**src/rtl/mips_ctrl_pkg.sv**
```systemverilog
// Shared definitions for the multicycle MIPS control path: opcode and funct
// constants, FSM state encodings, and datapath mux / ALU control encodings.
package mips_ctrl_pkg;

    // Opcodes (IR[31:26])
    localparam logic [5:0] OP_RTYPE = 6'b000000;
    localparam logic [5:0] OP_LW    = 6'b100011;
    localparam logic [5:0] OP_SW    = 6'b101011;
    localparam logic [5:0] OP_BEQ   = 6'b000100;
    localparam logic [5:0] OP_ADDI  = 6'b001000;
    localparam logic [5:0] OP_J     = 6'b000010;

    // R-type funct codes (IR[5:0])
    localparam logic [5:0] FN_ADD = 6'b100000;
    localparam logic [5:0] FN_SUB = 6'b100010;
    localparam logic [5:0] FN_AND = 6'b100100;
    localparam logic [5:0] FN_OR  = 6'b100101;
    localparam logic [5:0] FN_SLT = 6'b101010;

    // FSM states; codes 12-15 are unused and recover to FETCH
    typedef enum logic [3:0] {
        S_FETCH    = 4'd0,
        S_DECODE   = 4'd1,
        S_MEMADR   = 4'd2,
        S_MEMREAD  = 4'd3,
        S_MEMWB    = 4'd4,
        S_MEMWRITE = 4'd5,
        S_EXECUTE  = 4'd6,
        S_ALUWB    = 4'd7,
        S_BRANCH   = 4'd8,
        S_ADDIEX   = 4'd9,
        S_ADDIWB   = 4'd10,
        S_JUMP     = 4'd11
    } state_t;

    // ALU B-operand select
    localparam logic [1:0] SRCB_B      = 2'b00;
    localparam logic [1:0] SRCB_FOUR   = 2'b01;
    localparam logic [1:0] SRCB_IMM    = 2'b10;
    localparam logic [1:0] SRCB_IMM_SH = 2'b11;

    // Next-PC select
    localparam logic [1:0] PC_ALU    = 2'b00;
    localparam logic [1:0] PC_ALUOUT = 2'b01;
    localparam logic [1:0] PC_JUMP   = 2'b10;

    // ALU operation encodings
    localparam logic [2:0] ALU_AND = 3'b000;
    localparam logic [2:0] ALU_OR  = 3'b001;
    localparam logic [2:0] ALU_ADD = 3'b010;
    localparam logic [2:0] ALU_SUB = 3'b110;
    localparam logic [2:0] ALU_SLT = 3'b111;

    // Internal alu_op between the main FSM and the ALU decoder
    localparam logic [1:0] ALUOP_ADD   = 2'b00;
    localparam logic [1:0] ALUOP_SUB   = 2'b01;
    localparam logic [1:0] ALUOP_FUNCT = 2'b10;

endpackage

```
**src/rtl/mips_multicycle_ctrl_alu_decoder.sv**
```systemverilog
// ALU decoder: maps the FSM's alu_op and the instruction funct field to the
// 3-bit ALU control. Purely combinational.
//   alu_op      in  2  00 add, 01 sub, 10 decode funct
//   funct       in  6  IR[5:0]
//   alu_control out 3  ALU operation
module alu_decoder
    import mips_ctrl_pkg::*;
(
    input  logic [1:0] alu_op,
    input  logic [5:0] funct,
    output logic [2:0] alu_control
);

    always_comb begin
        alu_control = ALU_ADD;
        case (alu_op)
            ALUOP_SUB: alu_control = ALU_SUB;
            ALUOP_FUNCT: begin
                case (funct)
                    FN_SUB:  alu_control = ALU_SUB;
                    FN_AND:  alu_control = ALU_AND;
                    FN_OR:   alu_control = ALU_OR;
                    FN_SLT:  alu_control = ALU_SLT;
                    default: alu_control = ALU_ADD;  // includes FN_ADD
                endcase
            end
            default: alu_control = ALU_ADD;
        endcase
    end

endmodule

```
**src/rtl/mips_multicycle_ctrl.sv**
```systemverilog
// Main control FSM for the multicycle MIPS datapath. Sequences fetch, decode,
// execute, memory and writeback steps over a shared ALU and a unified memory
// port, stalling memory states on mem_ready.
//   clk, rst_n          clock and synchronous active-low reset
//   op, funct           instruction fields from the IR
//   zero                ALU zero flag (branch condition)
//   mem_ready           memory completes the current access this cycle
//   pc_en .. pc_src     datapath enables and mux selects
//   illegal_op          pulse in DECODE for an unknown opcode
//   instr_retired       count of completed instructions (wraps)
//   state_dbg           current state code
module mips_multicycle_ctrl
    import mips_ctrl_pkg::*;
#(
    parameter int CNT_W = 32
) (
    input  logic             clk,
    input  logic             rst_n,
    input  logic [5:0]       op,
    input  logic [5:0]       funct,
    input  logic             zero,
    input  logic             mem_ready,
    output logic             pc_en,
    output logic             iord,
    output logic             mem_read,
    output logic             mem_write,
    output logic             ir_write,
    output logic             reg_dst,
    output logic             mem_to_reg,
    output logic             reg_write,
    output logic             alu_src_a,
    output logic [1:0]       alu_src_b,
    output logic [2:0]       alu_control,
    output logic [1:0]       pc_src,
    output logic             illegal_op,
    output logic [CNT_W-1:0] instr_retired,
    output logic [3:0]       state_dbg
);

    state_t             state_q, state_d;
    logic [CNT_W-1:0]   cnt_q, cnt_d;

    logic [1:0] alu_op;
    logic       alu_used;
    logic [2:0] dec_control;
    logic       retire;

    // Ungated strobes; the ones that can disturb architectural state are
    // masked by rst_n below so a reset cycle never writes anything.
    logic pc_en_raw, mem_read_raw, mem_write_raw, ir_write_raw;
    logic reg_write_raw, illegal_raw;

    alu_decoder u_alu_decoder (
        .alu_op      (alu_op),
        .funct       (funct),
        .alu_control (dec_control)
    );

    always_ff @(posedge clk) begin
        if (!rst_n) begin
            state_q <= S_FETCH;
            cnt_q   <= '0;
        end else begin
            state_q <= state_d;
            cnt_q   <= cnt_d;
        end
    end

    always_comb begin
        state_d       = state_q;
        pc_en_raw     = 1'b0;
        iord          = 1'b0;
        mem_read_raw  = 1'b0;
        mem_write_raw = 1'b0;
        ir_write_raw  = 1'b0;
        reg_dst       = 1'b0;
        mem_to_reg    = 1'b0;
        reg_write_raw = 1'b0;
        alu_src_a     = 1'b0;
        alu_src_b     = SRCB_B;
        alu_op        = ALUOP_ADD;
        alu_used      = 1'b0;
        pc_src        = PC_ALU;
        illegal_raw   = 1'b0;
        retire        = 1'b0;

        case (state_q)
            S_FETCH: begin
                mem_read_raw = 1'b1;
                alu_src_b    = SRCB_FOUR;
                alu_used     = 1'b1;
                // PC+4 and IR load commit only on the cycle the read lands
                pc_en_raw    = mem_ready;
                ir_write_raw = mem_ready;
                if (mem_ready) state_d = S_DECODE;
            end
            S_DECODE: begin
                // Speculatively compute the branch target into ALUOut
                alu_src_b = SRCB_IMM_SH;
                alu_used  = 1'b1;
                case (op)
                    OP_LW, OP_SW: state_d = S_MEMADR;
                    OP_RTYPE:     state_d = S_EXECUTE;
                    OP_BEQ:       state_d = S_BRANCH;
                    OP_ADDI:      state_d = S_ADDIEX;
                    OP_J:         state_d = S_JUMP;
                    default: begin
                        illegal_raw = 1'b1;
                        state_d     = S_FETCH;
                    end
                endcase
            end
            S_MEMADR: begin
                alu_src_a = 1'b1;
                alu_src_b = SRCB_IMM;
                alu_used  = 1'b1;
                state_d   = (op == OP_SW) ? S_MEMWRITE : S_MEMREAD;
            end
            S_MEMREAD: begin
                mem_read_raw = 1'b1;
                iord         = 1'b1;
                if (mem_ready) state_d = S_MEMWB;
            end
            S_MEMWB: begin
                reg_write_raw = 1'b1;
                mem_to_reg    = 1'b1;
                retire        = 1'b1;
                state_d       = S_FETCH;
            end
            S_MEMWRITE: begin
                mem_write_raw = 1'b1;
                iord          = 1'b1;
                if (mem_ready) begin
                    retire  = 1'b1;
                    state_d = S_FETCH;
                end
            end
            S_EXECUTE: begin
                alu_src_a = 1'b1;
                alu_op    = ALUOP_FUNCT;
                alu_used  = 1'b1;
                state_d   = S_ALUWB;
            end
            S_ALUWB: begin
                reg_write_raw = 1'b1;
                reg_dst       = 1'b1;
                retire        = 1'b1;
                state_d       = S_FETCH;
            end
            S_BRANCH: begin
                alu_src_a = 1'b1;
                alu_op    = ALUOP_SUB;
                alu_used  = 1'b1;
                pc_src    = PC_ALUOUT;
                pc_en_raw = zero;
                retire    = 1'b1;
                state_d   = S_FETCH;
            end
            S_ADDIEX: begin
                alu_src_a = 1'b1;
                alu_src_b = SRCB_IMM;
                alu_used  = 1'b1;
                state_d   = S_ADDIWB;
            end
            S_ADDIWB: begin
                reg_write_raw = 1'b1;
                retire        = 1'b1;
                state_d       = S_FETCH;
            end
            S_JUMP: begin
                pc_src    = PC_JUMP;
                pc_en_raw = 1'b1;
                retire    = 1'b1;
                state_d   = S_FETCH;
            end
            default: state_d = S_FETCH;  // unused codes: recover silently
        endcase

        cnt_d = retire ? cnt_q + CNT_W'(1) : cnt_q;
    end

    // ALU control reads 000 in states that do not drive the ALU
    assign alu_control   = alu_used ? dec_control : 3'b000;

    assign pc_en         = pc_en_raw     & rst_n;
    assign mem_read      = mem_read_raw  & rst_n;
    assign mem_write     = mem_write_raw & rst_n;
    assign ir_write      = ir_write_raw  & rst_n;
    assign reg_write     = reg_write_raw & rst_n;
    assign illegal_op    = illegal_raw   & rst_n;

    assign instr_retired = cnt_q;
    assign state_dbg     = state_q;

endmodule

```
**config.mk**
```make
export PLATFORM = asap7
export DESIGN_NAME = mips_multicycle_ctrl
export DESIGN_NICKNAME = d
export VERILOG_FILES = /design/src/rtl/mips_ctrl_pkg.sv /design/src/rtl/mips_multicycle_ctrl_alu_decoder.sv /design/src/rtl/mips_multicycle_ctrl.sv
export SDC_FILE = /design/constraint.sdc
export NUM_CORES = 1
export LEC_CHECK = 0
export BUFFER_PORTS_ARGS = -buffer_cell BUFx2_ASAP7_75t_R
export CORE_ASPECT_RATIO = 0.7
export CORE_MARGIN = 3
export CORE_UTILIZATION = 35
export CORNER = TC
export CTS_CLUSTER_SIZE = 40
export DETAILED_ROUTE_END_ITERATION = 12
export GPL_TIMING_DRIVEN = 0
export SYNTH_ARGS = -nofsm -noshare
export SYNTH_HDL_FRONTEND = slang
export SYNTH_SLANG_ARGS = --single-unit
```
**constraint.sdc**
```tcl
# times in ps, capacitances in fF
create_clock -name clk -period 330 [get_ports clk]
set_input_delay 49.5 -clock clk [delete_from_list [all_inputs] [get_ports clk]]
set_output_delay 49.5 -clock clk [all_outputs]
set_load 0.5 [all_outputs]
```
# Yosys cells after proc, flatten, opt, wreduce, memory -nomap -nowiden
# Cells that the tools add are included.
# word_totals
mem_count	0
ramBits	0
romBits	0
register_bits	36
latchBits	0
input_bits	16
# classes
reduce_logical	12
n_addsub	1
n_eq_ne	25
n_bitwise	6
shift	0
n_mul	0
order_cmp	0
n_mux	26
div_mod_pow	0
# op_table
operator	n
$eq 6x6->1 const B	6
$add 32x1->32 const B	1
$pmux 4 s7	1
$pmux 4 s5	1
$eq 4x3->1 const B	4
$eq 4x4->1 const B	4
$mux 1	12
$mux 4	3
$pmux 3 s4	1
$reduce_or 6->1	2
$eq 4x2->1 const B	2
$pmux 2 s2	2
$reduce_or 2->1	4
$and 1x1->1	6
$eq 6x2->1 const B	1
$eq 6x3->1 const B	1
$eq 6x4->1 const B	1
$logic_not 6->1	1
$mux 3	2
$ne 2x2->1 const B	3
$pmux 2 s3	1
$pmux 3 s2	1
$reduce_or 5->1	1
$eq 4x1->1 const B	1
other kinds (8)	8

# Depth between registers and ports, before layout
# Gate-level depths: netlist of the first run.
# logic_depth
depth_word	5
mapped_depth	6
mapped_depth_nobuf	5

# By module
# Synthesis of the first run repeated with hierarchy kept, for this count alone.
# hier_totals
cells_unflattened	329
hier_area_um2	38.710
# modules_own_cells
mod	seq_area_each_um2	area_per_inst_um2	instances	cells_each
mips_multicycle_ctrl	10.498	37.573	1	314
alu_decoder	0.000	1.137	1	15

# Worst setup path after synthesis of the first run
# Ideal clock, no wire load.
# synth_timing
path_kind	reg-to-reg
startpoint	register cnt_q[0], in the netlist instr_retired[0]
endpoint	register cnt_q[21], in the netlist instr_retired[21]
arrival_ps	258.2
setup_time_ps	20.8
path_stages_with_launch	7
required_ps	309.2
path_slack_ps	51.0
path_cell_list	DFFHQNx1 > OR3x1 > OR3x2 > AO221x1 > BUFx3 > OR4x1 > AOI21x1
# synth_between
elab_chain_len	1
# synth_rtl
item	line_no	source
start, declared	mips_multicycle_ctrl.sv:41	logic [CNT_W-1:0] cnt_q, cnt_d;
start signal, assigned	mips_multicycle_ctrl.sv:65	cnt_q <= cnt_d;
$add 32x1->32	mips_multicycle_ctrl.sv:179	cnt_d = retire ? cnt_q + CNT_W'(1) : cnt_q;
# Every way passes these cells.
# A chain may end at the register's enable or synchronous reset.

# Worst setup path after layout of the first run
# layout_timing
startpoint	register state_q[1], in the netlist state_dbg[1]
endpoint	output port illegal_op
# layout_between
elab_chain_len	3
# layout_rtl
item	line_no	source
start, declared	mips_multicycle_ctrl.sv:40	state_t state_q, state_d;
start signal, assigned	mips_multicycle_ctrl.sv:64	state_q <= state_d;
$eq 4x1->1	mips_multicycle_ctrl.sv:87	case (state_q)
$mux 1	mips_multicycle_ctrl.sv:87	
$and 1x1->1	mips_multicycle_ctrl.sv:190	assign illegal_op = illegal_raw & rst_n;
end, declared	mips_multicycle_ctrl.sv:35	output logic illegal_op,
# Every way passes these cells.

==> flow_summary.yaml, run 1 <==
floorplanning:
  die_h_um: 14.7
  fp.dieW_um: 18.5
  io_pins: 69
  die-area_um2: 272
  start_util_pct: 36.7
  row_count: 31
  coreArea_um2: 104
synthesis:
  postSynthNetCount: 348
  async_flop_share_pct: 0
  synth_cell_types: 38
  synth_seq_cells: 36
  seq_area_frac_synth_pct: 27.5
  synth_flop_cell: "DFFHQNx1"
  syn_area_per_cell_um2: 0.115
  syn_area_um2: 38.2
  ys_warn_count: 1
  syn_inst: 332
final_layout:
  multi_input_area_um2: 23.9
  layout_commonest_cell: "BUFx2"
  finalInstanceArea_um2: 46.1
  syn2layout_area_growth_pct: 20.9
  drive_gt1_share_pct: 41.6
  final_cell_mix: "BUFx2 (80), INVx1 (49), DFFHQNx1 (36)"
  num-fill-cells: 552
  diodes: 0
  seqCellArea_um2: 10.5
  fin_nets: 426
sta:
  final.setup.tns_ps: 0
  max_freq_mhz: 3120
  tightest_slew_ps: 81.7
  finalHoldViolCount: 0
  drv_slew: 0
  hold_ws_ps: 30.8
  post-route-min-period_ps: 320
  maxSlewHeadroom_pct: 74.5
  rsz0062_at_grt: "false"
  skew_ps: 2.70
  fin_crit_sh_pct: 97.1
  finalSetupViolations: 0
pwr:
  leakage_uw: 0.0447
  powerDensity_nw_per_um2: 9870
  peakVddDrop_uv: 2160
critical_path:
  cp.arrival_ps: 271
  critPathBufInv: 2
  rr_worst_depth: 6
  path_class: "flip-flop to output port"
  crit_slowest_cell: "DFFHQNx1"
  path_cells: "BUFx6f, AND2x2, AND3x1, AND4x1, BUFx2"
  path_max_fanout: 10
  slowest_delay_ps: 74
  crit_path_start_kind: "flip-flop"
  cp.required_ps: 281
  reg2reg_setup_slack_ps: 30
  timing.rr.start: "state_dbg[1]"
  critPathCaptureType: "output port"
  rr_endpoint: "instr_retired[15]"
  cp_top_family: "simple AND/OR/NAND/NOR gates"
global_route:
  grt_max_degree: 11
  grt_pass1_wl_um: 1700
  grt_use_total_pct: 4.91
  grt_overflow: 0
  grt_pass1_vias: 3081
hold_path:
  hold_class: "primary input to flip-flop"
  hp-start: "rst_n"
  worstHoldPathCells: 3
  min_to: "instr_retired[21]"
routing:
  drt_wl_total_um: 1130
  wl_m3_um: 478
  m4_length_um: 103
  wl_per_cell_um: 2.38
  drt_iter0_markers: 50
  ant_nets: 0
  vias_per_cell: 7.24
  m2_length_um: 470
  drtPass1Iterations: 4
  route.detailed.drc: 0
  routed-via-count: 3425
outcome:
  status: "completed"
clock_tree:
  clock_path_buffers: 2
  cts_buffers: 5
  clkTransAtPathRegs_ps: 21
  clockRootBuffer: "BUFx4"
  htree_levels: 2
  cts_sinks: 36
  tritoncts: "built"
  worstSkewPairLatency_ps: 56
run:
  drv_cap: 0
place:
  gp_congestion: 0.576
  dpl.hpwl_um: 894
  post_dp_cell_area_um2: 44.9
  io_buffers: 67
## area by class of cell
class | count | area share [%]
Buffer | 18 | 3.45
Timing Repair Buffer | 71 | 11.3
Clock buffer | 8 | 1.68
Sequential cell | 36 | 22.8
Tap cell | 62 | 3.92
Multi-Input combinational cell | 225 | 51.7
Inverter | 53 | 5.15
## cells in the mapped netlist (6+ instances only)
cell type | instances | area, µm²
AND2x2 | 24 | 2.10
DFFHQNx1 | 36 | 10.5
NOR2x1 | 14 | 1.22
AND4x1 | 7 | 0.714
OA211x2 | 8 | 0.933
OA21x2 | 8 | 0.816
OR5x1 | 8 | 0.933
BUFx2 | 14 | 1.02
OR3x1 | 24 | 2.10
INVx1 | 49 | 2.14
AND3x1 | 24 | 2.10
OR4x1 | 18 | 1.84
AO21x1 | 23 | 2.01
AND5x1 | 15 | 1.75
OR2x2 | 6 | 0.525
## worst register-to-register path: cells and delay by family, from the launching register on
family	cells	stage delay (ps)
AO/OA/AOI/OAI	4	144
flip-flops	1	72
buffers and inverters	2	74
## kinds of logic after synthesis
| logic type | Yosys count | synth area share, % |
|---|---|---|
| and+or+nand+nor | 154 | 39.0 |
| DFF | 36 | 27.5 |
| xor gates and xnor gates | 7 | 2.94 |
| AOI/OAI and AO/OA | 64 | 20.5 |
| buffers and inverters | 71 | 10.0 |
## worst max-delay path by stage
stage	start	end	slack, ps	depth (start not counted)
detailed placement	state_dbg[1]	instr_retired[18]	30	6
global route	state_dbg[3]	pc_en	1	7
finish	state_dbg[1]	illegal_op	10	5
global placement	instr_retired[3]	instr_retired[30]	30	5
floorplan	instr_retired[0]	instr_retired[21]	51	6
CTS	state_dbg[2]	pc_en	2	6
## registers in the layout, summed over array words and instances, names as in the netlist
| register | cells |
|---|---|
| instr_retired | 32 |
| state_dbg | 4 |
## metal layers
layer  share of wire, %  GRT usage (%)
M4                  9.1           1.95
M2                   42           11.1
M5                  6.5           2.13
M6                    0              0
M7                    0              0
M3                   42           8.77
## timing repair
item / in CTS / in global routing
resized for setup: 1 / 5
setup buffers: 3 / 1
endpoints found under the setup margin: 4 / 3
hold buffers: 0 / 0
## report_power, final
| part | switching (µW) | internal (µW) |
|---|---|---|
| logic | 116 | 108 |
| clock network | 43.0 | 38.8 |
| registers | 8.76 | 141 |
## per-stage QoR
step | total power, µW | utilization, % | cells | worst slack, ps
4_1_cts | 452 | 44.2 | 472 | 2.07
6_report | 455 | 44.4 | 473 | 9.53
2_1_floorplan | 309 | - | 332 | 51.0
3_3_place_gp | 369 | 43.2 | 461 | 29.6
3_5_place_dp | 369 | 43.2 | 461 | 29.8
5_1_grt | 471 | 44.4 | 473 | 1.09
Note: power is estimated with default switching activity, not from simulation.
==> run 2: changes to the inputs <==
--- a/config.mk
+++ b/config.mk
@@ -15,4 +15,6 @@
 export GPL_TIMING_DRIVEN = 0
 export SYNTH_ARGS = -nofsm -noshare
 export SYNTH_HDL_FRONTEND = slang
+export SYNTH_HIERARCHICAL = 1
+export SYNTH_MINIMUM_KEEP_SIZE = 0
 export SYNTH_SLANG_ARGS = --single-unit
==> run 2 against run 1 <==
  * The flow now finishes with violations (setup timing)
  * Area after synthesis rose by 1.4%
  * Setup slack got worse by 16 ps
  * Non-clock buffer count rose by 19
  * Synthesized cell count fell by 0.90%
  * Die area rose by 0.89%
  * Largest power group unchanged
==> flow_summary.yaml, run 2 <==
outcome:
  status: "finished, violations left"
  violations: "setup timing"
floorplanning:
  io_pins: 69
  row_count: 31
  start_util_pct: 36.9
  coreArea_um2: 105
  die-area_um2: 275
  die_h_um: 14.8
  fp.dieW_um: 18.6
synthesis:
  ys_warn_count: 33
  synth_cell_types: 42
  seq_area_frac_synth_pct: 27.1
  yosys.area.top_type: "DFFHQNx1"
  synth.most_common_cell: "INVx1"
  async_flop_share_pct: 0
  syn_inst: 329
  synth_flop_cell: "DFFHQNx1"
  synth.area.top_cells: "DFFHQNx1 (27%), INVx1 (5.8%), AND3x1 (5.4%)"
  postSynthNetCount: 345
  ys_top_cells_by_count: "INVx1 (51), DFFHQNx1 (36), AND3x1 (24), AND2x2 (23), OR3x1 (17)"
  synth_top_area_share_pct: 27.1
  synth_seq_cells: 36
  syn_area_per_cell_um2: 0.118
  syn_area_um2: 38.7
place:
  dpl.hpwl_um: 855
  gp_congestion: 0.559
  io_buffers: 68
  dp_slack_ps: 6.79
  dp_cells: 459
pwr:
  powerDensity_nw_per_um2: 11000
  peakVddDrop_uv: 3090
  leakage_uw: 0.0508
routing:
  drtPass1Iterations: 2
  ant_nets: 0
  route.detailed.drc: 0
  wl_per_cell_um: 2.24
  drt_iter0_markers: 56
  vias_per_cell: 6.95
  routed-via-count: 3392
  drt_wl_total_um: 1090
final_layout:
  fin_nets: 441
  num-fill-cells: 543
  layout_commonest_cell: "BUFx2"
  largest_reg_flops: 32
  layout.cells.non_filler: 488
  multi_input_area_um2: 24.7
  seqCellArea_um2: 10.5
  final_cell_mix: "BUFx2 (74), INVx1 (50), DFFHQNx1 (36)"
  drive_gt1_share_pct: 48.8
  syn2layout_area_growth_pct: 27.9
  fin_util_pct: 47.2
  diodes: 0
critical_path:
  rr_worst_depth: 9
  path_class: "flip-flop to output port"
  critPathCaptureType: "output port"
  crit_path_start_kind: "flip-flop"
  crit_path_start: "state_dbg[2]"
  timing.rr.start: "state_dbg[3]"
  cp.required_ps: 281
  rr_endpoint: "instr_retired[23]"
  reg2reg_setup_slack_ps: 19
  cp.arrival_ps: 287
  crit_end: "alu_control[2]"
  path_max_fanout: 4
clock_tree:
  cts_hold_buffers: 0
  htree_levels: 2
  cts_sinks: 36
  worstSkewPairLatency_ps: 56
  clockRootBuffer: "BUFx4"
  clock_path_buffers: 2
  cts_buffers: 5
  tritoncts: "built"
  clkTransAtPathRegs_ps: 22
sta:
  fin_ws_ps: -6.23
  drv_slew: 0
  finalSetupViolations: 2
  skew_ps: 2.85
  post-route-min-period_ps: 336
  finalHoldViolCount: 0
  max_freq_mhz: 2970
  fin_crit_sh_pct: 102
  rsz0062_at_grt: "true"
  tightest_slew_ps: 76.9
  maxSlewHeadroom_pct: 76.0
global_route:
  grt_use_total_pct: 4.75
  grt_overflow: 0
  grt_pass1_wl_um: 1640
  grt_pass1_vias: 3044
  grt_max_degree: 12
hold_path:
  hold_class: "primary input to flip-flop"
run:
  drv_cap: 0
## run 2: timing repair
item | in CTS | in global routing
pin swaps | 7 | 2
cloned | 0 | 0
setup buffers | 15 | 6
gates resized for setup | 23 | 6
setup endpoints to repair | 5 | 12
## run 2: worst min-delay path by stage
stage | endpoint | start | depth (start not counted)
final | instr_retired[12] | rst_n | 3
after global routing | instr_retired[12] | rst_n | 3
after CTS | instr_retired[12] | rst_n | 3
after floorplan | instr_retired[12] | rst_n | 2
after detailed placement | instr_retired[11] | instr_retired[11] | 2
after global placement | instr_retired[11] | instr_retired[11] | 2
## run 2: layout make-up
type	count	area share, %
plain buffers	19	3.83
clock buffers	7	1.59
clock inverters	1	0.147
inverters	56	5.18
multi-input cells	218	50.0
flip-flops and latches	36	21.2
well taps	62	3.65
repair buffers	89	14.4
## run 2: power by group
part	switching (µW)	total, µW	internal (µW)
Sequential	7.98	152	144
Clock	45.0	89.2	44.2
Combinational	134	302	168
## run 2: cells by family after synthesis
kind of cell / Yosys count / synth area share, %
AO/OA/AOI/OAI: 70 / 23.9
buffers and inverters: 75 / 10.8
flip-flops: 36 / 27.1
XOR/XNOR: 8 / 3.31
AND/OR/NAND/NOR: 140 / 34.9
## run 2: per-layer routing
layer  wire [µm]  vias up  global-route usage, %
M7             0        -                      0
M6             0        0                      0
M5            62        0                   1.80
M4           102       54                   2.10
M3           488      185                   8.85
M2           439     1800                   10.4
M1             -     1353                      -
## run 2: worst max-delay path: stages, from the launching register on
cell and delay [ps]:
DFFHQNx1 50, BUFx3 26, AND2x4 23, AND3x4 24
INVx2 7, AND4x2 36, AO32x2 29, AND2x2 19
BUFx3 16
## run 2: metrics by stage
step                      total power, µW  instance area, µm²  setup TNS (ps)  hold slack [ps]
final                                 544                49.5           -6.54             36.2
after CTS                             532                48.7           -8.90             34.6
after detailed placement              386                45.5               0             72.8
after global placement                386                45.5               0             71.9
after global routing                  564                49.5           -22.0             35.9
after floorplan                       324                38.7               0             62.0
==> run 3: changes to the inputs <==
--- a/config.mk
+++ b/config.mk
@@ -8,11 +8,12 @@
 export BUFFER_PORTS_ARGS = -buffer_cell BUFx2_ASAP7_75t_R
 export CORE_ASPECT_RATIO = 0.7
 export CORE_MARGIN = 3
-export CORE_UTILIZATION = 35
+export CORE_UTILIZATION = 47
 export CORNER = TC
 export CTS_CLUSTER_SIZE = 40
 export DETAILED_ROUTE_END_ITERATION = 12
 export GPL_TIMING_DRIVEN = 0
+export PLACE_DENSITY = 0.71
 export SYNTH_ARGS = -nofsm -noshare
 export SYNTH_HDL_FRONTEND = slang
 export SYNTH_HIERARCHICAL = 1
==> run 3 against run 2 <==
  * First-iteration DRC count increased by 48%
  * Utilization increased by 14 points
  * Sequential power about the same
  * Combinational power decreased by 13%
  * Clock skew increased by 0.49 ps
  * Clock power decreased by 4.1%
  * Power decreased by 7.8%
  * The run still ends with setup timing unresolved
  * Clock-buffer cell count unchanged
  * Die area decreased by 17%
  * Design area decreased by 3.4%
  * Flip-flop and latch count unchanged
  * Hold slack got worse by 1.1 ps
  * Critical path type unchanged
  * Largest cell class unchanged
==> flow_summary.yaml, run 3 (synthesis results as in run 2) <==
pwr:
  powerDensity_nw_per_um2: 10500
  switchingPower_uw: 180
  internal_power_uw: 322
  clkPwrFrac_pct: 17.1
  total_power_uw: 501
  comb_power_share_pct: 52.3
  seqPwrFrac_pct: 30.6
  leakage_uw: 0.0481
  peakVddDrop_uv: 4200
  swShare_pct: 35.8
critical_path:
  rr_worst_depth: 8
  path_max_fanout: 5
  cp.required_ps: 281
  crit_path_start_kind: "flip-flop"
  rr_endpoint: "instr_retired[27]"
  slowest_delay_ps: 75
  timing.rr.start: "state_dbg[1]"
  reg2reg_setup_slack_ps: 23
  crit_slowest_cell: "DFFHQNx2"
  path_cells: "BUFx6f, AND3x4, INVx2, AND4x2, AO32x2, AND2x2, BUFx3"
  cp.arrival_ps: 294
  critPathCaptureType: "output port"
  path_class: "flip-flop to output port"
floorplanning:
  die-area_um2: 229
  row_count: 27
  start_util_pct: 49.2
  fp.dieW_um: 16.8
  io_pins: 69
  die_h_um: 13.6
  coreArea_um2: 78.7
final_layout:
  fin_nets: 432
  drive_gt1_share_pct: 47.7
  final_cell_mix: "BUFx2 (73), INVx1 (50), DFFHQNx1 (35)"
  layout_commonest_cell: "BUFx2"
  syn2layout_area_growth_pct: 23.5
  layout.cells.non_filler: 471
  seqCellArea_um2: 10.5
  largest_reg_flops: 32
  num-fill-cells: 444
  diodes: 0
  multi_input_area_um2: 24.5
  finalInstanceArea_um2: 47.8
place:
  dp_slack_ps: 5.79
  post_dp_cell_area_um2: 45.2
  io_buffers: 68
  dpl.hpwl_um: 829
  dp_cells: 451
  gp_congestion: 0.554
global_route:
  grt_pass1_vias: 2999
  grt_overflow: 0
  grt_use_total_pct: 5.33
  grt_pass1_wl_um: 1580
  grt_max_degree: 12
sta:
  post-route-min-period_ps: 343
  tightest_slew_ps: 76.8
  hold_ws_ps: 35.1
  rsz0062_at_grt: "true"
  finalSetupViolations: 4
  finalHoldViolCount: 0
  fin_crit_sh_pct: 104
  maxSlewHeadroom_pct: 76.0
  max_freq_mhz: 2910
  skew_ps: 3.34
  drv_slew: 0
  fin_ws_ps: -13.4
clock_tree:
  tritoncts: "built"
  clock_path_buffers: 2
  clockRootBuffer: "BUFx4"
  worstSkewPairLatency_ps: 56
  htree_levels: 2
  clkTransAtPathRegs_ps: 23
  cts_buffers: 5
  cts_sinks: 36
hold_path:
  hp-start: "rst_n"
  min_to: "instr_retired[12]"
  worstHoldPathCells: 3
  hold_class: "primary input to flip-flop"
routing:
  routed-via-count: 3414
  route.detailed.drc: 0
  drt_iter0_markers: 83
  wl_per_cell_um: 2.24
  drtPass1Iterations: 3
  drt_wl_total_um: 1050
  ant_nets: 0
  vias_per_cell: 7.25
outcome:
  status: "finished, violations left"
  violations: "setup timing"
run:
  drv_cap: 0
==> run 3: changes by cell type in the layout (fill, tap and decap cells not counted), moves of 2 or more <==
| cell | before | now |
|---|---|---|
| BUFx4f | 2 | 4 |
| AND3x4 | 3 | 1 |
| BUFx6f | 7 | 4 |
| BUFx3 | 25 | 20 |
==> run 3: area by class of cell <==
class                   count  share of cell area (%)
multi-input cells         218                    51.2
flip-flops and latches     36                    22.0
repair buffers             80                    12.7
inverters                  56                    5.34
plain buffers              19                    3.84
well taps                  54                    3.29
clock buffers               7                    1.56
clock inverters             1                   0.152
==> run 3: how the worst max path moves through the flow <==
| stage | from | to | slack [ps] | cells after the start |
|---|---|---|---|---|
| finish | state_dbg[1] | alu_control[2] | -13 | 7 |
| global route | state_dbg[1] | alu_control[2] | -21 | 7 |
| CTS | state_dbg[1] | alu_control[2] | -14 | 7 |
| detailed placement | state_dbg[1] | instr_retired[27] | 6 | 6 |
| global placement | state_dbg[1] | instr_retired[27] | 7 | 6 |
| floorplan | state_dbg[1] | instr_retired[25] | 43 | 6 |
==> run 3: layer usage <==
layer | GRT usage [%] | share of wire [%] | vias up | routed length [µm]
M1 | - | - | 1335 | -
M2 | 11.8 | 38 | 1793 | 404
M3 | 9.92 | 44 | 234 | 469
M4 | 2.37 | 12 | 52 | 125
M5 | 1.75 | 5.2 | 0 | 55
M6 | 0 | 0 | 0 | 0
M7 | 0 | 0 | - | 0
==> run 3: power groups by stage <==
stage / clock network, µW / registers [µW] / logic (µW)
final: 85.5 / 153 / 262
after global routing: 90.6 / 154 / 273
after CTS: 86.4 / 153 / 255
after detailed placement: 0 / 159 / 227
after global placement: 0 / 159 / 226
after floorplan: 0 / 158 / 166
==> run 3: critical path, delay by kind of cell, from the launching register on <==
family	cells	cell delay (ps)
flops	1	75
buf+inv	3	49
compound gates	1	29
simple gates	3	84
==> run 3: repair_timing <==
action                                  CTS  global route
resized for setup                        14             6
pin swaps                                 2             3
endpoints found under the setup margin    5            12
hold buffers                              0             0
hold endpoints to repair                  0             0
setup buffers                             7             5
==> run 3: stage by stage <==
| step | setup TNS (ps) | util [%] |
|---|---|---|
| 2_1_floorplan | 0 | - |
| 3_3_place_gp | 0 | 57.5 |
| 3_5_place_dp | 0 | 57.5 |
| 4_1_cts | -48.0 | 59.9 |
| 5_1_grt | -68.2 | 60.7 |
| 6_report | -35.5 | 60.7 |
